--- src/rtl/tx_burst_sched_pkg.sv ---
// Shared types for the transmit burst scheduler: FSM encodings and a width helper.
// Latency: n/a (declarations only).
// Backpressure: n/a.
package tx_burst_sched_pkg;

   typedef enum logic [1:0] {
      ST_IDLE   = 2'd0,
      ST_RUN    = 2'd1,
      ST_LISTEN = 2'd2
   } burst_state_t;

   typedef enum logic [1:0] {
      CH_WAIT   = 2'd0,
      CH_ACTIVE = 2'd1,
      CH_FIN    = 2'd2
   } chan_state_t;

   // Bits needed to hold 0..value-1, never less than one bit.
   function automatic int clog2_min1(input int value);
      int w;
      w = 1;
      for (int i = 1; i < 31; i++) begin
         if ((1 << i) < value) w = i + 1;
      end
      return w;
   endfunction

endpackage

--- src/rtl/tx_chan_gen.sv ---
// One transducer channel: start-delay countdown then PULSES carrier periods on a push-pull pair.
// Latency: drive starts delay+1 cycles after go_in; fin_out rises with the last drive cycle.
// Backpressure: none; abort_in parks the channel immediately with both drives low.
module tx_chan_gen
   import tx_burst_sched_pkg::*;
#(
   parameter int DLY_W       = 8,
   parameter int HALF_PERIOD = 625,
   parameter int PULSES      = 8
) (
   input  logic             clk_in,
   input  logic             rst_n_in,
   input  logic             go_in,
   input  logic             abort_in,
   input  logic [DLY_W-1:0] delay_in,
   output logic             drv_p_out,
   output logic             drv_n_out,
   output logic             fin_out
);

   localparam int HP_W = clog2_min1(HALF_PERIOD);
   localparam int HC_W = clog2_min1(2 * PULSES);
   localparam logic [HP_W-1:0] HP_LAST = HP_W'(HALF_PERIOD - 1);
   localparam logic [HC_W-1:0] HC_LAST = HC_W'(2 * PULSES - 1);

   chan_state_t      ch_q;
   chan_state_t      ch_nxt;
   logic [DLY_W-1:0] dly_cnt;
   logic [HP_W-1:0]  hp_cnt;
   logic [HC_W-1:0]  hc_cnt;
   logic             hp_end;
   logic             hc_end;

   assign hp_end = (hp_cnt == HP_LAST);
   assign hc_end = (hc_cnt == HC_LAST);

   // Next channel state: go re-arms, abort parks, WAIT -> ACTIVE -> FIN otherwise
   always_comb begin
      ch_nxt = ch_q;
      if (abort_in) begin
         ch_nxt = CH_FIN;
      end else if (go_in) begin
         ch_nxt = CH_WAIT;
      end else begin
         case (ch_q)
            CH_WAIT:   if (dly_cnt == '0) ch_nxt = CH_ACTIVE;
            CH_ACTIVE: if (hp_end && hc_end) ch_nxt = CH_FIN;
            default:   ch_nxt = ch_q;
         endcase
      end
   end

   // Channel state register; FIN doubles as the idle state between bursts
   always_ff @(posedge clk_in or negedge rst_n_in) begin
      if (!rst_n_in) ch_q <= CH_FIN;
      else           ch_q <= ch_nxt;
   end

   // Counters and registered drive pair; fin is raised one edge early so it
   // coincides with the last driven cycle and the top can leave RUN right after
   always_ff @(posedge clk_in or negedge rst_n_in) begin
      if (!rst_n_in) begin
         dly_cnt   <= '0;
         hp_cnt    <= '0;
         hc_cnt    <= '0;
         drv_p_out <= 1'b0;
         drv_n_out <= 1'b0;
         fin_out   <= 1'b0;
      end else if (abort_in) begin
         drv_p_out <= 1'b0;
         drv_n_out <= 1'b0;
         fin_out   <= 1'b0;
      end else if (go_in) begin
         dly_cnt   <= delay_in;
         hp_cnt    <= '0;
         hc_cnt    <= '0;
         drv_p_out <= 1'b0;
         drv_n_out <= 1'b0;
         fin_out   <= 1'b0;
      end else begin
         case (ch_q)
            CH_WAIT: begin
               if (dly_cnt == '0) begin
                  drv_p_out <= 1'b1;
                  drv_n_out <= 1'b0;
                  hp_cnt    <= '0;
                  hc_cnt    <= '0;
               end else begin
                  dly_cnt <= dly_cnt - 1'b1;
               end
            end
            CH_ACTIVE: begin
               if (hp_end) begin
                  if (hc_end) begin
                     drv_p_out <= 1'b0;
                     drv_n_out <= 1'b0;
                  end else begin
                     hp_cnt    <= '0;
                     hc_cnt    <= hc_cnt + 1'b1;
                     drv_p_out <= ~drv_p_out;
                     drv_n_out <= drv_p_out;
                     fin_out   <= (HP_LAST == '0) && (hc_cnt + 1'b1 == HC_LAST);
                  end
               end else begin
                  hp_cnt  <= hp_cnt + 1'b1;
                  fin_out <= (hp_cnt + 1'b1 == HP_LAST) && hc_end;
               end
            end
            default: ;
         endcase
      end
   end

endmodule

--- src/rtl/tx_burst_sched.sv ---
// Transmit burst sequencer: steered start across NUM_CH channels, then a listen window.
// Latency: busy the edge start is accepted; listen one edge after the last channel ends.
// Backpressure: start ignored while busy (not queued); abort clears everything at once.
module tx_burst_sched
   import tx_burst_sched_pkg::*;
#(
   parameter int NUM_CH      = 4,
   parameter int DLY_W       = 8,
   parameter int HALF_PERIOD = 625,
   parameter int PULSES      = 8,
   parameter int LISTEN_CYC  = 4096
) (
   input  logic                    clk_in,
   input  logic                    rst_n_in,
   input  logic                    start_in,
   input  logic                    abort_in,
   input  logic [NUM_CH*DLY_W-1:0] delay_in,
   output logic [NUM_CH-1:0]       drv_p_out,
   output logic [NUM_CH-1:0]       drv_n_out,
   output logic                    busy_out,
   output logic                    listen_out,
   output logic                    done_out
);

   localparam int LS_W = clog2_min1(LISTEN_CYC);
   localparam logic [LS_W-1:0] LS_LAST = LS_W'(LISTEN_CYC - 1);

   burst_state_t    st_q;
   burst_state_t    st_nxt;
   logic            go;
   logic [NUM_CH-1:0] fin;
   logic            busy_nxt;
   logic            listen_nxt;
   logic            done_nxt;
   logic [LS_W-1:0] ls_cnt;
   logic [LS_W-1:0] ls_nxt;

   for (genvar i = 0; i < NUM_CH; i++) begin : g_ch
      tx_chan_gen #(
         .DLY_W       (DLY_W),
         .HALF_PERIOD (HALF_PERIOD),
         .PULSES      (PULSES)
      ) u_chan (
         .clk_in    (clk_in),
         .rst_n_in  (rst_n_in),
         .go_in     (go),
         .abort_in  (abort_in),
         .delay_in  (delay_in[i*DLY_W +: DLY_W]),
         .drv_p_out (drv_p_out[i]),
         .drv_n_out (drv_n_out[i]),
         .fin_out   (fin[i])
      );
   end

   // Next state and next registered status outputs; abort overrides start in every state
   always_comb begin
      st_nxt     = st_q;
      busy_nxt   = busy_out;
      listen_nxt = listen_out;
      done_nxt   = 1'b0;
      ls_nxt     = ls_cnt;
      go         = 1'b0;
      if (abort_in) begin
         st_nxt     = ST_IDLE;
         busy_nxt   = 1'b0;
         listen_nxt = 1'b0;
      end else begin
         case (st_q)
            ST_IDLE: begin
               if (start_in) begin
                  go       = 1'b1;
                  st_nxt   = ST_RUN;
                  busy_nxt = 1'b1;
               end
            end
            ST_RUN: begin
               if (&fin) begin
                  st_nxt     = ST_LISTEN;
                  listen_nxt = 1'b1;
                  ls_nxt     = '0;
               end
            end
            ST_LISTEN: begin
               if (ls_cnt == LS_LAST) begin
                  st_nxt     = ST_IDLE;
                  busy_nxt   = 1'b0;
                  listen_nxt = 1'b0;
                  done_nxt   = 1'b1;
               end else begin
                  ls_nxt = ls_cnt + 1'b1;
               end
            end
            default: st_nxt = ST_IDLE;
         endcase
      end
   end

   // FSM state, listen counter and status output registers
   always_ff @(posedge clk_in or negedge rst_n_in) begin
      if (!rst_n_in) begin
         st_q       <= ST_IDLE;
         ls_cnt     <= '0;
         busy_out   <= 1'b0;
         listen_out <= 1'b0;
         done_out   <= 1'b0;
      end else begin
         st_q       <= st_nxt;
         ls_cnt     <= ls_nxt;
         busy_out   <= busy_nxt;
         listen_out <= listen_nxt;
         done_out   <= done_nxt;
      end
   end

endmodule
--- config.mk ---
export PLATFORM = ihp-sg13g2
export DESIGN_NAME = tx_burst_sched
export DESIGN_NICKNAME = d
export VERILOG_FILES = /design/src/rtl/tx_burst_sched_pkg.sv /design/src/rtl/tx_chan_gen.sv /design/src/rtl/tx_burst_sched.sv
export SDC_FILE = /design/constraint.sdc
export NUM_CORES = 1
export LEC_CHECK = 0
export BUFFER_PORTS_ARGS = -buffer_cell sg13g2_buf_2
export CORE_MARGIN = 20
export CORE_UTILIZATION = 50
export CTS_CLUSTER_SIZE = 4
export DETAILED_ROUTE_END_ITERATION = 16
export GPL_ROUTABILITY_DRIVEN = 0
export GPL_TIMING_DRIVEN = 0
export PLACE_DENSITY = 0.71
export SLEW_MARGIN = 5
export SYNTH_ARGS = -nofsm -noshare
export SYNTH_HDL_FRONTEND = slang
export SYNTH_SLANG_ARGS = --single-unit
--- constraint.sdc ---
create_clock -name clk_in -period 3.6 [get_ports clk_in]
set_clock_uncertainty 0.2 [all_clocks]
set_input_delay 0.72 -clock clk_in [delete_from_list [all_inputs] [get_ports clk_in]]
set_output_delay 0.72 -clock clk_in [all_outputs]
set_load 0.02 [all_outputs]
==> results of run 1 <==
==> logic make-up after synthesis <==
kind of cell | Yosys count | synth area share [%]
xor+xnor | 18 | 1.832
compound gates | 260 | 18.38
simple gates | 367 | 24.81
buf+inv | 167 | 10.12
mux | 15 | 1.909
flops | 125 | 42.95
==> power by group through the flow <==
stage | clock network [mW] | logic (mW) | registers [mW]
floorplan | 0 | 0.323 | 2.18
global route | 1.93 | 0.493 | 2.20
CTS | 1.86 | 0.444 | 2.18
global placement | 0 | 0.417 | 2.20
detailed placement | 0 | 0.442 | 2.19
finish | 1.85 | 0.447 | 2.18
==> metal layers <==
layer,wire length (µm),vias up,global-route usage (%),part of all wire [%]
Metal1,-,3732,-,-
Metal2,14410,3350,20.93,51
Metal3,12790,196,13.98,45
Metal4,1017,7,0.07048,3.6
Metal5,62,-,0,0.22
==> layout by cell type (no fill, tap or decap), types with 2 or more instances in the layout <==
cell	Yosys	final
a21o_1	26	26
a21oi_1	62	62
a21oi_2	7	7
a221oi_1	16	16
a22oi_1	24	24
and2_1	30	30
and3_1	8	8
and4_1	7	7
buf_1	39	90
buf_16	1	17
buf_2	41	87
buf_4	12	12
buf_8	9	42
dfrbpq_1	125	125
inv_1	64	67
mux2_1	15	15
nand2_1	61	61
nand2b_1	18	18
nand3_1	53	53
nand3b_1	8	8
nand4_1	34	34
nor2_1	54	54
nor2_2	5	5
nor2b_1	10	10
nor2b_2	2	2
nor3_1	22	22
nor3_2	5	5
nor4_1	18	18
nor4_2	8	8
o21ai_1	125	125
or2_1	9	9
or3_1	2	2
or4_1	11	11
xnor2_1	8	8
xor2_1	10	10
==> final cells by class <==
| cell class | count | share of cell area [%] |
|---|---|---|
| plain buffers | 102 | 6.560 |
| clock buffers | 49 | 9.079 |
| clock inverters | 3 | 0.09857 |
| inverters | 65 | 2.147 |
| multi-input cells | 660 | 40.40 |
| flip-flops and latches | 125 | 36.96 |
| repair buffers | 97 | 4.753 |
==> worst max-delay path by stage <==
stage                                      endpoint
6_report       g_ch[0].u_chan.hp_cnt[7]$_DFFE_PN0P_
5_1_grt        g_ch[0].u_chan.hp_cnt[7]$_DFFE_PN0P_
4_1_cts        g_ch[0].u_chan.hp_cnt[7]$_DFFE_PN0P_
3_5_place_dp   g_ch[0].u_chan.hp_cnt[7]$_DFFE_PN0P_
3_3_place_gp   g_ch[2].u_chan.hp_cnt[4]$_DFFE_PN0P_
2_1_floorplan  g_ch[0].u_chan.hc_cnt[3]$_DFFE_PN0P_
==> registers in the layout, indices dropped and copies added, names as in the netlist <==
| register | count |
|---|---|
| g_ch.u_chan.hp_cnt | 40 |
| g_ch.u_chan.dly_cnt | 32 |
| g_ch.u_chan.hc_cnt | 16 |
| ls_cnt | 12 |
| g_ch.u_chan.ch_q | 8 |
| g_ch.u_chan.drv_n_out | 4 |
| g_ch.u_chan.drv_p_out | 4 |
| g_ch.u_chan.fin_out | 4 |
| st_q | 2 |
| busy_out | 1 |
| done_out | 1 |
| listen_out | 1 |
==> metrics by stage <==
stage	util, %	std cells
detailed placement	54.95	1049
finish	60.50	1101
CTS	60.50	1101
global route	60.50	1101
global placement	53.59	998
floorplan	-	952
==> critical path, stage by stage <==
cell and delay, ns:
buf_2 0.08, buf_8 0.08, buf_1 0.24, inv_2 0.13, buf_1 0.29, nand2_1 0.26, a21o_1 0.17, buf_4 0.08
buf_1 0.15, nor4_1 0.17, a21o_1 0.10
==> results.txt, run 1 <==
Commonest register cell after synthesis -> dfrbpq_1
Placed instance area -> 15,050 µm²
Setup crit start -> abort_in
Number of diodes -> 0
Largest fanout on the critical path -> 8
Leak pwr -> 778.3 nW
Relative slew slack -> 86.21%
Fin. Hold Viols -> 0
CTS Buffer Depth -> 3
Num CTS Buffers -> 49
Vias in the first global route -> 7,061
Hpwl dp -> 20,900 µm
# Post-CTS Setup Buffers -> 0
Final setup viols -> 0
Hold_sp -> g_ch[2].u_chan.dly_cnt[7]$_DFFE_PN0P_
Setup slack after layout -> 1.156 ns
P&R area growth vs syn -> 16.19%
Fmax -> 0.4092 GHz
Detail Route Antenna Nets -> 0
Sink Count -> 125
Critical path class -> in2reg
Top cells by area, synth -> dfrbpq_1, o21ai_1, a21oi_1
Routed WL per cell -> 25.69 µm
Filler cell count -> 1,457
Final hold slack -> 0.09956 ns
Maximum VDD drop -> 5.239 mV
Leading area contributor after synthesis -> dfrbpq_1
Seq/Total Area, Yosys -> 42.95%
Worst hold path class -> reg2reg
Reg2reg end -> g_ch[2].u_chan.hc_cnt[3]$_DFFE_PN0P_
CP Launch Type -> primary input
First-pass GRT wire length -> 44,730 µm
Synthesized cell area -> 14,260 µm²
GRT Overall Usage -> 8.553%
WL final -> 28,290 µm
Post-CTS Hold Buffers -> 0
R2R depth -> 11
Largest net degree at the start of global routing -> 17
Max-Cap Viols -> 0
Switching Fraction -> 19.19%
Die area -> 43,630 µm²
Final min period -> 2.444 ns
Reg-to-reg slack, setup -> 1.67 ns
Depth of the CTS H-tree -> 5
Fraction of layout cells with a size suffix above 1 -> 17.08%
Top-area cell type share of the netlist area -> 42.95%
Cts repair resizes -> 0
Avg Cell Area, Syn -> 14.98 µm²
Period utilisation layout -> 67.89%
Synthesized Nets -> 988
Worst Hold Depth -> 2
Drt drc -> 0
Initial Utilization -> 52.07%
Status -> complete, but fails checks
Initial antenna violation count -> 0
Commonest cells post-synth -> dfrbpq_1, o21ai_1, inv_1
Worst reg2reg path startpoint -> st_q[0]$_DFFE_PN0P_
Die W -> 208.9 µm
Post-synthesis cell count -> 952
Top Ports -> 47
Psw -> 859.8 µW
Failing checks -> fanout limit
Unrepaired setup endpoints after global routing -> false
Site Rows -> 43
Worst EP required -> 3.65 ns
Die Span Y -> 208.9 µm
Core box area -> 27,380 µm²
Final Instance Area -> 16,570 µm²
Sequential share of power -> 48.7%
Ys Warns -> 1
Post-place setup slack -> 0.7839 ns
Crit. End Element -> register
Port bufs -> 46
CP Data Arrival Time -> 2.49 ns
Cell Pwr Density -> 270.4 nW/µm²
TritonRoute pass-1 iters -> 5
Clock power share -> 41.3%
Measured slew at the worst slew-check pin -> 0.3458 ns
CTS tree -> done
Comb pwr share -> 10.0%
Total chip power -> 4.480 mW
Multi-input logic area -> 6693 µm²
Fin. max-slew vios -> 0
Via count -> 7,285
Layout net count -> 1,136
Yosys cell types -> 38
Internal -> 3.620 mW
Tap Count -> 0
Pins over their fanout limit -> 1
DRT iter0 DRCs -> 526
Worst-Skew Late Latency -> 0.37 ns
Hold path endpoint -> g_ch[2].u_chan.dly_cnt[7]$_DFFE_PN0P_
Root Driver -> buf_8
Total grt overflow -> 0
DR vias/cell -> 6.617
#FFs+latches synth -> 125
Setup TNS -> 0 ns
Reg clk slew, reported paths -> 0.02 ns
FF/Latch Area -> 6124 µm²
Power figures use the tool's default switching activity.
==> run 2, diff against run 1 <==
ABC_AREA = 1   (was not set)
PLACE_DENSITY = 0.74   (was 0.71)
clock period = 2.06 ns   (was 3.6 ns; I/O delays follow)
==> run 2 against run 1 <==
  * The flow still finishes with violations (fanout limit)
  * Final cell count grew 0.18%
  * Critical endpoint is now g_ch[1].u_chan.dly_cnt[7]$_DFFE_PN0P_
  * Non-clock buffer count is 43 lower
  * Worst hold slack worse by 0.064 ns
  * Sequential share of layout area grew 3.0 points
  * Critical path type is now reg2reg
  * Utilization grew 1.3 points
  * Sequential power grew 76%
  * Critical path depth grew 5
  * Wire length decreased by 13%
  * Largest cell class is now registers
  * Worst setup slack got worse by 1.0 ns
==> results.txt, run 2 <==
Status -> complete, but fails checks (unchanged)
Failing checks -> fanout limit (unchanged)
Most common cell in the netlist -> nand2_1
DR vias/cell -> 5.966 (was 6.617)
Largest fanout on the critical path -> 4 (was 8)
Highest-count cells in the layout ignoring fill and taps -> nand2_1, dfrbpq_1, inv_1 (was o21ai_1, dfrbpq_1, buf_1)
Psw -> 1.511 mW (was 859.8 µW)
CP max-delay cell -> dfrbpq_1 (was buf_1)
GRT Overall Usage -> 8.323% (was 8.553%)
Most common cell after layout, fill and taps aside -> nand2_1
Critical path class -> reg2reg (was in2reg)
Delay of the slowest cell on the worst path -> 0.22 ns (was 0.29 ns)
Sequential share of power -> 49.2% (was 48.7%)
Commonest cells post-synth -> nand2_1, dfrbpq_1, inv_1 (was dfrbpq_1, o21ai_1, inv_1)
Die area -> 40,010 µm² (was 43,630 µm²)
Total grt overflow -> 0 (unchanged)
Cell mode on critical path -> buf_1 (unchanged)
Leak pwr -> 675.3 nW (was 778.3 nW)
CTS tree -> done (unchanged)
Worst-Skew Late Latency -> 0.37 ns (about the same)
Commonest register cell after synthesis -> dfrbpq_1 (unchanged)
Seq/Total Area, Yosys -> 47.82% (was 42.95%)
First-pass GRT wire length -> 39,330 µm (was 44,730 µm)
Initial Utilization -> 51.70% (was 52.07%)
Ys Warns -> 1 (unchanged)
GR Util Metal2 -> 20.31% (was 20.93%)
Final Util -> 61.85% (was 60.50%)
Synthesized Nets -> 969 (was 988)
Tap Count -> 0 (unchanged)
Final setup viols -> 0 (unchanged)
WL final -> 24,630 µm (was 28,290 µm)
Max-Cap Viols -> 0 (unchanged)
Hpwl dp -> 18,010 µm (was 20,900 µm)
Period utilisation layout -> 94.22%
Top-area cell type share of the netlist area -> 47.82% (was 42.95%)
P&R area growth vs syn -> 19.64% (was 16.19%)
Fin. max-slew vios -> 0 (unchanged)
Final hold slack -> 0.03545 ns (was 0.09956 ns)
Core box area -> 24,770 µm² (was 27,380 µm²)
Post-synthesis cell count -> 933 (was 952)
Register with the most flip-flops -> g_ch.u_chan.hp_cnt (unchanged)
Top cells by area, synth -> dfrbpq_1, nand2_1, o21ai_1 (was dfrbpq_1, o21ai_1, a21oi_1)
Yosys cell types -> 32 (was 38)
Detail Route Antenna Nets -> 0 (unchanged)
Crit. End Element -> register (unchanged)
Leading area contributor after synthesis -> dfrbpq_1 (unchanged)
Reg clk slew, reported paths -> 0.02 ns (about the same)
Final min period -> 1.941 ns
Critical Path, Cell by Cell -> nor2_2 -> nand2_2 -> nor2_2 -> nand4_1 -> buf_1 -> buf_1 -> buf_1 -> buf_1 -> buf_1 -> buf_1 -> buf_1 -> buf_1 -> buf_1 -> buf_1 -> o21ai_1 -> o21ai_1 (was buf_2 -> buf_8 -> buf_1 -> inv_2 -> buf_1 -> nand2_1 -> a21o_1 -> buf_4 -> buf_1 -> nor4_1 -> a21o_1)
Final non-filler cell total -> 1,103 (was 1,101)
Avg Cell Area, Syn -> 13.73 µm² (was 14.98 µm²)
CP Data Arrival Time -> 1.98 ns (was 2.49 ns)
Worst hold path class -> in2reg (was reg2reg)
Clock power share -> 41.2% (was 41.3%)
Die W -> 200.0 µm (was 208.9 µm)
Cell Pwr Density -> 509.2 nW/µm² (was 270.4 nW/µm²)
Setup slack after layout -> 0.1190 ns (was 1.156 ns)
Largest net degree at the start of global routing -> 17 (unchanged)
Hold_sp -> delay_in[24] (was g_ch[2].u_chan.dly_cnt[7]$_DFFE_PN0P_)
Global Route Metal4 Usage -> 0% (was 0.07048%)
Site Rows -> 41 (was 43)
Fraction of layout cells with a size suffix above 1 -> 12.60% (was 17.08%)
Number of diodes -> 0 (unchanged)
Setup crit start -> g_ch[1].u_chan.dly_cnt[0]$_DFFE_PN0P_ (was abort_in)
Top Ports -> 47 (unchanged)
Metal3 global-route usage -> 13.69% (was 13.98%)
Post-place setup slack -> -0.4518 ns (was 0.7839 ns)
Die Span Y -> 200.0 µm (was 208.9 µm)
Layout net count -> 1,138 (was 1,136)
Root Driver -> buf_8 (unchanged)
CP Launch Type -> register (was primary input)
Vias in the first global route -> 6,573 (was 7,061)
Max reg flops -> 40 (unchanged)
Sink Count -> 125 (unchanged)
Synthesized cell area -> 12,810 µm² (was 14,260 µm²)
Pins over their fanout limit -> 1 (unchanged)
Via count -> 6,581 (was 7,285)
Switching Fraction -> 19.36% (was 19.19%)
Worst reg2reg path startpoint -> g_ch[1].u_chan.dly_cnt[0]$_DFFE_PN0P_ (was st_q[0]$_DFFE_PN0P_)
CTS Buffer Depth -> 3 (unchanged)
Depth of the CTS H-tree -> 5 (unchanged)
Worst EP required -> 2.10 ns (was 3.65 ns)
Num CTS Buffers -> 49 (unchanged)
Port bufs -> 46 (unchanged)
Measured slew at the worst slew-check pin -> 0.3434 ns (was 0.3458 ns)
DP Cell Count -> 1,027 (was 1,049)
GRT busiest layer -> Metal2 (unchanged)
Biggest regs -> g_ch.u_chan.hp_cnt: 40 flops, g_ch.u_chan.dly_cnt: 32 flops, g_ch.u_chan.hc_cnt: 16 flops (unchanged)
Internal -> 6.291 mW (was 3.620 mW)
Drt drc -> 0 (unchanged)
Routed WL per cell -> 22.33 µm (was 25.69 µm)
Fmax -> 0.5152 GHz
Relative slew slack -> 86.30% (was 86.21%)
#FFs+latches synth -> 125 (unchanged)
Initial antenna violation count -> 0 (unchanged)
Maximum VDD drop -> 12.25 mV (was 5.239 mV)
Fin. Hold Viols -> 0 (unchanged)
Comb pwr share -> 9.6% (was 10.0%)
TritonRoute pass-1 iters -> 4 (was 5)
DRT iter0 DRCs -> 371 (was 526)
run 2: changes by cell type after synthesis, sizes merged, moves of 20 or more:
cell   before  now
nor4       26    6
and2       30    4
nand2      62  210
nor2       59  102
buf       102   38
inv        65  105
o21ai     125   96
a21o       26    1
run 2: cell type report:
type / instances / area, µm²
multi-input combinational: 665 / 5770
buffer: 38 / 348.4
fill: 1324 / 9451
sequential: 125 / 6124
clock inverter: 3 / 16.33
timing repair buffer: 118 / 979.8
clock buffer: 49 / 1504
inverter: 105 / 578.8
run 2: timing repair:
item,4_1_cts,5_1_grt
pin swaps,1,10
endpoints found under the setup margin,19,51
gates resized for setup,2,12
setup buffers,1,21
hold buffers,2,0
hold endpoints to repair,2,0
run 2: layer usage:
metal	wire length, µm	vias up
Metal1	-	3473
Metal4	865	0
Metal5	0	-
Metal2	12750	2969
Metal3	11020	139
run 2: critical path, delay by kind of cell (launching register included):
kind | cells | cell delay [ns]
and+or+nand+nor | 4 | 0.48
buffers and inverters | 10 | 0.73
AOI/OAI and AO/OA | 2 | 0.18
DFF | 1 | 0.22
run 2: per-stage QoR:
stage	setup TNS [ns]	cell area (µm²)	total power, mW
finish	0	15320	7.802
CTS	0	15140	7.796
global route	-0.05422	15320	8.065
floorplan	0	12810	4.326
detailed placement	-8.997	13570	4.572
global placement	-45.96	13220	4.522
run 2: worst paths after layout:
path                       cells past startpoint                                    end  slack [ns]
setup / recovery                              16  g_ch[1].u_chan.dly_cnt[7]$_DFFE_PN0P_        0.12
hold / removal                                 3  g_ch[3].u_chan.dly_cnt[0]$_DFFE_PN0P_        0.04
setup reg to reg                              16  g_ch[1].u_chan.dly_cnt[7]$_DFFE_PN0P_        0.12
hold reg to reg                                2  g_ch[0].u_chan.dly_cnt[7]$_DFFE_PN0P_        0.09
max in group asynchronous                      5  g_ch[1].u_chan.dly_cnt[3]$_DFFE_PN0P_        0.75
min in group asynchronous                      3   g_ch[3].u_chan.hc_cnt[2]$_DFFE_PN0P_        0.34
run 2: kinds of logic (layout without fill, tap and decap cells):
logic type,count (synthesis),in the layout,synth area share (%)
multiplexers,2,2,0.2834
XOR/XNOR,19,19,2.154
AND/OR/NAND/NOR,470,470,30.07
flip-flops,125,125,47.82
buffers and inverters,143,313,7.240
AO/OA/AOI/OAI,174,174,12.44
run 2: power by group through the flow:
stage                     registers (mW)  logic [mW]  clock network (mW)
after floorplan                     3.82       0.508                   0
after global routing                3.86       0.842                3.36
after detailed placement            3.86       0.715                   0
after CTS                           3.83       0.730                3.23
final                               3.84       0.746                3.21
after global placement              3.86       0.663                   0
